[src/rtl/data_mem_arbiter.sv]
// Two-master arbiter in front of the data memory: M0 (CPU core) and M1 (loader/DMA)
// share one combinational memory port, with bounded hold time and alternating tie-break.
module data_mem_arbiter #(
  parameter int MAX_HOLD = 4
) (
  input  logic        CLK,
  input  logic        Reset,
  input  logic        M0Req,
  input  logic        M1Req,
  input  logic        M0WE,
  input  logic        M1WE,
  input  logic [31:0] M0Addr,
  input  logic [31:0] M1Addr,
  input  logic [31:0] M0WD,
  input  logic [31:0] M1WD,
  output logic        M0Gnt,
  output logic        M1Gnt,
  output logic [31:0] M0RD,
  output logic [31:0] M1RD,
  output logic        M0Valid,
  output logic        M1Valid,
  output logic [31:0] MemA,
  output logic [31:0] MemWD,
  output logic        MemWE,
  input  logic [31:0] MemRD
);

  typedef enum logic [1:0] {
    NONE = 2'd0,
    OWN0 = 2'd1,
    OWN1 = 2'd2
  } owner_e;

  localparam logic [4:0] HOLD_LIMIT = 5'(MAX_HOLD);

  owner_e      owner_q, owner_d;
  logic        last_owner_q, last_owner_d;
  logic [3:0]  hold_cnt_q, hold_cnt_d;
  logic        m0_valid_q, m0_valid_d;
  logic        m1_valid_q, m1_valid_d;
  logic [31:0] m0_rd_q, m0_rd_d;
  logic [31:0] m1_rd_q, m1_rd_d;
  logic        hold_done;

  // Gating with Reset makes an asserted reset kill the access in the same cycle.
  assign M0Gnt   = (owner_q == OWN0) & M0Req & Reset;
  assign M1Gnt   = (owner_q == OWN1) & M1Req & Reset;
  assign M0RD    = m0_rd_q;
  assign M1RD    = m1_rd_q;
  assign M0Valid = m0_valid_q;
  assign M1Valid = m1_valid_q;

  always_comb begin
    MemA  = 32'd0;
    MemWD = 32'd0;
    MemWE = 1'b0;
    if (M0Gnt) begin
      MemA  = M0Addr;
      MemWD = M0WD;
      MemWE = M0WE;
    end else if (M1Gnt) begin
      MemA  = M1Addr;
      MemWD = M1WD;
      MemWE = M1WE;
    end
  end

  // True on the owner's last allowed cycle; >= guards against a count that ran past the limit while alone.
  assign hold_done = ({1'b0, hold_cnt_q} + 5'd1) >= HOLD_LIMIT;

  always_comb begin
    owner_d = owner_q;
    case (owner_q)
      NONE: begin
        if (M0Req && M1Req) owner_d = last_owner_q ? OWN0 : OWN1;
        else if (M0Req)     owner_d = OWN0;
        else if (M1Req)     owner_d = OWN1;
      end
      OWN0: begin
        if (M1Req && (!M0Req || (M0Gnt && hold_done))) owner_d = OWN1;
        else if (M0Req)                                owner_d = OWN0;
        else                                           owner_d = NONE;
      end
      OWN1: begin
        if (M0Req && (!M1Req || (M1Gnt && hold_done))) owner_d = OWN0;
        else if (M1Req)                                owner_d = OWN1;
        else                                           owner_d = NONE;
      end
      default: owner_d = NONE;
    endcase
  end

  always_comb begin
    hold_cnt_d   = hold_cnt_q;
    last_owner_d = last_owner_q;
    if (owner_d != owner_q)
      hold_cnt_d = 4'd0;
    else if ((M0Gnt || M1Gnt) && hold_cnt_q != 4'hF)
      hold_cnt_d = hold_cnt_q + 4'd1;
    if (M0Gnt) last_owner_d = 1'b0;
    if (M1Gnt) last_owner_d = 1'b1;
  end

  always_comb begin
    m0_valid_d = M0Gnt & ~M0WE;
    m1_valid_d = M1Gnt & ~M1WE;
    m0_rd_d    = m0_valid_d ? MemRD : m0_rd_q;
    m1_rd_d    = m1_valid_d ? MemRD : m1_rd_q;
  end

  always_ff @(posedge CLK or negedge Reset) begin
    if (!Reset) begin
      owner_q      <= NONE;
      last_owner_q <= 1'b1;
      hold_cnt_q   <= 4'd0;
      m0_valid_q   <= 1'b0;
      m1_valid_q   <= 1'b0;
      m0_rd_q      <= 32'd0;
      m1_rd_q      <= 32'd0;
    end else begin
      owner_q      <= owner_d;
      last_owner_q <= last_owner_d;
      hold_cnt_q   <= hold_cnt_d;
      m0_valid_q   <= m0_valid_d;
      m1_valid_q   <= m1_valid_d;
      m0_rd_q      <= m0_rd_d;
      m1_rd_q      <= m1_rd_d;
    end
  end

endmodule

[config.mk]
export PLATFORM = asap7
export DESIGN_NAME = data_mem_arbiter
export DESIGN_NICKNAME = d
export VERILOG_FILES = /design/src/rtl/data_mem_arbiter.sv
export SDC_FILE = /design/constraint.sdc
export NUM_CORES = 1
export LEC_CHECK = 0
export BUFFER_PORTS_ARGS = -buffer_cell BUFx2_ASAP7_75t_R
export CAP_MARGIN = 10
export CORE_UTILIZATION = 41
export CORNER = TC
export CTS_BUF_LIST = BUFx4_ASAP7_75t_R
export CTS_CLUSTER_SIZE = 20
export DETAILED_ROUTE_END_ITERATION = 7
export HOLD_SLACK_MARGIN = 3.0
export PLACE_DENSITY = 0.84
export SLEW_MARGIN = 25
export SYNTH_ARGS = -nofsm -noshare
export SYNTH_HDL_FRONTEND = slang
export SYNTH_SLANG_ARGS = --single-unit
export TNS_END_PERCENT = 30
[constraint.sdc]
# times in ps, capacitances in fF
create_clock -name CLK -period 275 [get_ports CLK]
set_clock_uncertainty 20 [all_clocks]
set_input_delay 41.25 -clock CLK [delete_from_list [all_inputs] [get_ports CLK]]
set_output_delay 41.25 -clock CLK [all_outputs]
set_load 1 [all_outputs]
---- Word-level counts from Yosys, hierarchy flattened ----
Index checks and enable logic that the tools add are counted.
Widths: inputs -> output; s select.
word-level totals
  flip-flop bits (word level) ............. 73
  output and inout bits ................... 133
  logic and storage cells ................. 55
  ROM bits ................................ 0
  memories kept ........................... 0
  RAM bits ................................ 0
  bits of input ports ..................... 166
  latch bits .............................. 0
operators by class
  mux-type cells .......................... 19
  divide/modulo/power cells ............... 0
  equality and inequality tests ........... 4
  multiply operators ...................... 0
  reduce and logical (&&, ||, !) cells .... 14
  add/sub/neg operators ................... 2
  shifts and indexed selects .............. 0
  bitwise operators ....................... 8
  magnitude comparators ................... 1
operator list
  operator             number
  $mux 32              4
  $mux 2               7
  $mux 4               2
  $and 1x1->1          6
  $logic_and 1x1->1    6
  $pmux 2 s3           1
  $add 4x1->5 const B  1
  $ge 5x3->1 const B   1
  $mux 1               5
  $add 4x1->4 const B  1
  $ne 4x4->1 const B   1
  $reduce_bool 2->1    2
  $logic_or 1x1->1     3
  $eq 2x1->1 const B   1
  $eq 2x2->1 const B   1
  $logic_not 1->1      2
  $logic_not 2->1      1
  $ne 2x2->1           1
  $not 1->1            2

---- Depth between registers and ports, before layout ----
  depth after elaboration ................. 10
  depth in mapped cells ................... 6
  gate-level depth less buffers ........... 6

---- Worst setup path before layout ----
OpenSTA, ideal clock, no wires.
  path kind ............................... reg2out
  start point ............................. register owner_q[0]
  end point ............................... output MemA[13]
  path slack .............................. -32.1 ps
  path buffers ............................ 2
  arrival ................................. 245.9 ps
  stages on the path, launching flop included .. 7
  data required time ...................... 213.8 ps
  cells stage by stage .................... DFFASRHQNx1 INVx2 OR4x2 INVx3 BUFx4f BUFx3 AO32x1
on the way
  cells in the longest elaborated chain, start to end .. 5
  elaborated cells between the ends (all ways) .. 8
  classes of those cells .................. eq/ne (2); mux (2); bitwise (4)
RTL lines
  element                   line  text
  start, declared           36    owner_e owner_q, owner_d;
  start signal, assigned    121   owner_q <= owner_d;
  $eq 2x2->1                47    assign M1Gnt = (owner_q == OWN1) & M1Req & Reset;
  $and 1x1->1 (2 in a row)  47
  $mux 32                   61    end else if (M1Gnt) begin
  $mux 32 *                 57    if (M0Gnt) begin
  end, declared             22    output logic [31:0] MemA,
Every way passes the cells marked *; elsewhere a longest branch is shown, timed or not.

---- Final worst setup path ----
  start point ............................. register owner_q[0]
  end point ............................... output MemA[3]
Same word-level chain as after synthesis.

==> results by group <==
CTS
  • CTS tree: done
  • CTS Buffer Depth: 2
  • CTS root buf: BUFx4
  • Clock Pin Slew Worst Setup and Hold Paths: 24 ps
  • CTS Buf Count: 9
  • Clock sink count: 73
  • Clock latency on the worst-skew pair: 62 ps
  • # H-tree levels: 3

Synthesis
  • Main area contributors after synthesis: DFFASRHQNx1 (48%), AO32x1 (13%), AO21x1 (11%)
  • Yosys reg bits: 73
  • Gate Count Post-Synth: 424
  • Largest family of logic cells by synthesized area: compound AO/OA/AOI/OAI gates
  • Cell taking the most area after synthesis: DFFASRHQNx1
  • YS warnings: 1
  • Post-synth cell types: 28
  • Mapped cell area: 57.4 um2
  • Sequential fraction of the synthesis area: 0.482
  • Post-synthesis adder-cell area fraction: 0
  • Simple-gate portion of the synthesized area: 0.137
  • Mean Syn Cell Area: 0.135 um2
  • Post-synth top area share: 0.482
  • Compound-gate portion of the synthesized area: 0.264
  • Post-synthesis xor/xnor area fraction: 0.00305

Timing
  • Slew Limit Fails: 0
  • Slew HR: 0.475
  • RSZ-0062 raised after global routing: true
  • Maximum clock rate: 2870 MHz
  • Worst hold slack: 11.4 ps
  • Final Hold Fails: 0
  • Final WS setup: -73.3 ps
  • Fin crit period: 348 ps
  • Setup TNS: -4670 ps
  • Final period util: 1.27
  • Least-Margin Pin Slew: 168 ps
  • Final setup fails: 121

Detailed routing
  • Post-Route WL: 2.08 mm
  • Drt pass-1 iters: 4
  • Vias per inst: 6.49
  • Via total after detailed routing: 6,280
  • Post-route ant nets: 0
  • # DRC: 0
  • Iteration-0 DRC Markers: 140
  • Routed WL per cell: 2.15 um

Power and ir drop
  • Maximum vdd drop: 5630 uV
  • Power density over the cells: 17,700 mW/mm2
  • Tot Pwr: 1.65 mW
  • Leakage: 77.7 nW

Setup path
  • Crit path max fanout: 9
  • Crit-path cells: INVx2 > OR4x2 > INVx4 > BUFx3 > AO32x1 > BUFx2
  • Reg2Reg Setup Slack: -14 ps
  • Worst Path Required: 214 ps
  • Slowest CP cell: DFFASRHQNx1
  • Worst r2r path cells: 7
  • Crit. End Element: primary output
  • CP Depth: 6
  • Arr. time, crit path: 287 ps
  • Critical path's top delay family: buffers and inverters
  • Crit start category: flop
  • Critical path class: reg -> out
  • Critical R2R Capture: hold_cnt_q[2]
  • Buf+Inv Stages, Crit Path: 4
  • CP max stage delay: 69 ps
  • Worst r2r src: owner_q[0]

Floorplanning
  • Die area: 191 um2
  • Row count: 43
  • Core Area: 137 um2
  • Starting Density: 0.420
  • IO Pins: 299
  • Die H: 13.8 um
  • Die X: 13.8 um

Run status
  • Failing checks: negative setup slack
  • Outcome: finished, violations left

Global routing
  • Pin count of the biggest net entering global routing: 68
  • Tot GR Track Use: 0.129
  • Vias in the first global route: 5,929
  • Global-route wire length before repair: 3.11 mm
  • Overflow after GRT: 0

Layout
  • Antenna cells: 0
  • Share of cells above drive strength 1: 0.539
  • Non-Filler Instances: 968
  • Fin area: 93.5 um2
  • Nets@finish: 1,043
  • Leading cell types in the layout, fill and taps excluded: BUFx2 (318), DFFASRHQNx1 (73), TIEHIx1 (73), INVx1 (73), BUFx3 (73)
  • Fill cells: 696
  • Commonest non-fill, non-tap cell in the layout: BUFx2
  • Area Overhead vs Synth: 62.9%

Placed design
  • IO Port Bufs: 298
  • Inst Count DP: 881
  • Dpl hpwl: 1.59 mm
  • Placement Cell Area: 85.5 um2
  • RD Place Congestion: 0.644

Worst hold path
  • WHS Endpoint: M0RD[22]
  • Hold Path Class: in -> reg
  • WHS Path Cells: 4
  • Hold path startpoint: MemRD[22]

Flow run
  • Max-cap violation count: 0
==> power breakdown <==
group          total [mW]  switching [mW]  internal, mW
clock               0.185           0.112        0.0731
sequential          0.597          0.0806         0.517
combinational       0.871           0.369         0.502
total                1.65           0.562          1.09
==> sequential cells by signal (all words and copies together) (netlist names) <==
register and count:
M0RD 32, M0Valid 1, M1RD 32, M1Valid 1, hold_cnt_q 4, last_owner_q 1
owner_q 2
==> kinds of logic (layout without fill, tap and decap cells) <==
kind of cell | count (synthesis) | count (layout)
DFF | 73 | 73
buffers and inverters | 113 | 499
and+or+nand+nor | 88 | 88
AOI/OAI and AO/OA | 148 | 148
xor gates and xnor gates | 1 | 1
other | 1 | 73
==> how the worst max path moves through the flow <==
stage	from	slack, ps	endpoint
2_1_floorplan	owner_q[0]	-27	MemA[23]
3_3_place_gp	owner_q[0]	-12	MemWD[3]
3_5_place_dp	owner_q[1]	-13	MemWD[3]
4_1_cts	owner_q[0]	-74	MemWD[4]
5_1_grt	owner_q[0]	-84	MemWD[4]
6_report	owner_q[0]	-73	MemA[3]
==> routing by layer <==
layer | track usage | vias to the layer above | routed length, um
M1 | - | 2300 | -
M2 | 0.240 | 3138 | 576
M3 | 0.259 | 675 | 996
M4 | 0.0823 | 167 | 370
M5 | 0.0572 | 0 | 134
M6 | 0 | 0 | 0
M7 | 0 | - | 0
==> final cells by class <==
cell class                      count  area, um2  area share
Tap cell                           86       2.51      0.0268
Multi-Input combinational cell    237       23.3       0.249
Inverter                           80       3.63      0.0388
Tie cell                           73       3.19      0.0341
Clock buffer                       10       1.02      0.0109
Clock inverter                      6      0.437     0.00468
Sequential cell                    73       27.7       0.296
Timing Repair Buffer              403       31.8       0.340
==> worst min-delay path: cells and delay by family <==
| kind | cells | cell delay, ps |
|---|---|---|
| buf+inv | 3 | 50 |
| compound gates | 1 | 20 |
==> synth_stat cells (all sizes together) <==
| cell | instances |
|---|---|
| INV | 80 |
| DFFASRHQN | 73 |
| AO21 | 70 |
| AO32 | 65 |
| AND2 | 34 |
| BUF | 33 |
| NOR2 | 33 |
| AND3 | 6 |
| OA21 | 6 |
| OR3 | 5 |
| OA211 | 4 |
| OR4 | 3 |
| AND4 | 2 |
| NAND2 | 2 |
| OR2 | 2 |
| AO22 | 1 |
| AOI21 | 1 |
| OAI21 | 1 |
| OR5 | 1 |
| TIEHI | 1 |
| XNOR2 | 1 |
==> per-stage QoR <==
stage	setup slack (ps)	utilization
2_1_floorplan	-27.5	-
3_3_place_gp	-12.1	0.626
3_5_place_dp	-13.1	0.626
4_1_cts	-74.1	0.684
5_1_grt	-83.6	0.684
6_report	-73.3	0.684
==> what timing repair did <==
action	4_1_cts	5_1_grt
pin swaps	30	14
hold buffers	67	1
resized for setup	60	0
setup buffers	1	0
cloned	2	0
endpoints found under the setup margin	80	135
endpoints found under the hold margin	79	1
Power figures use the tool's default switching activity.
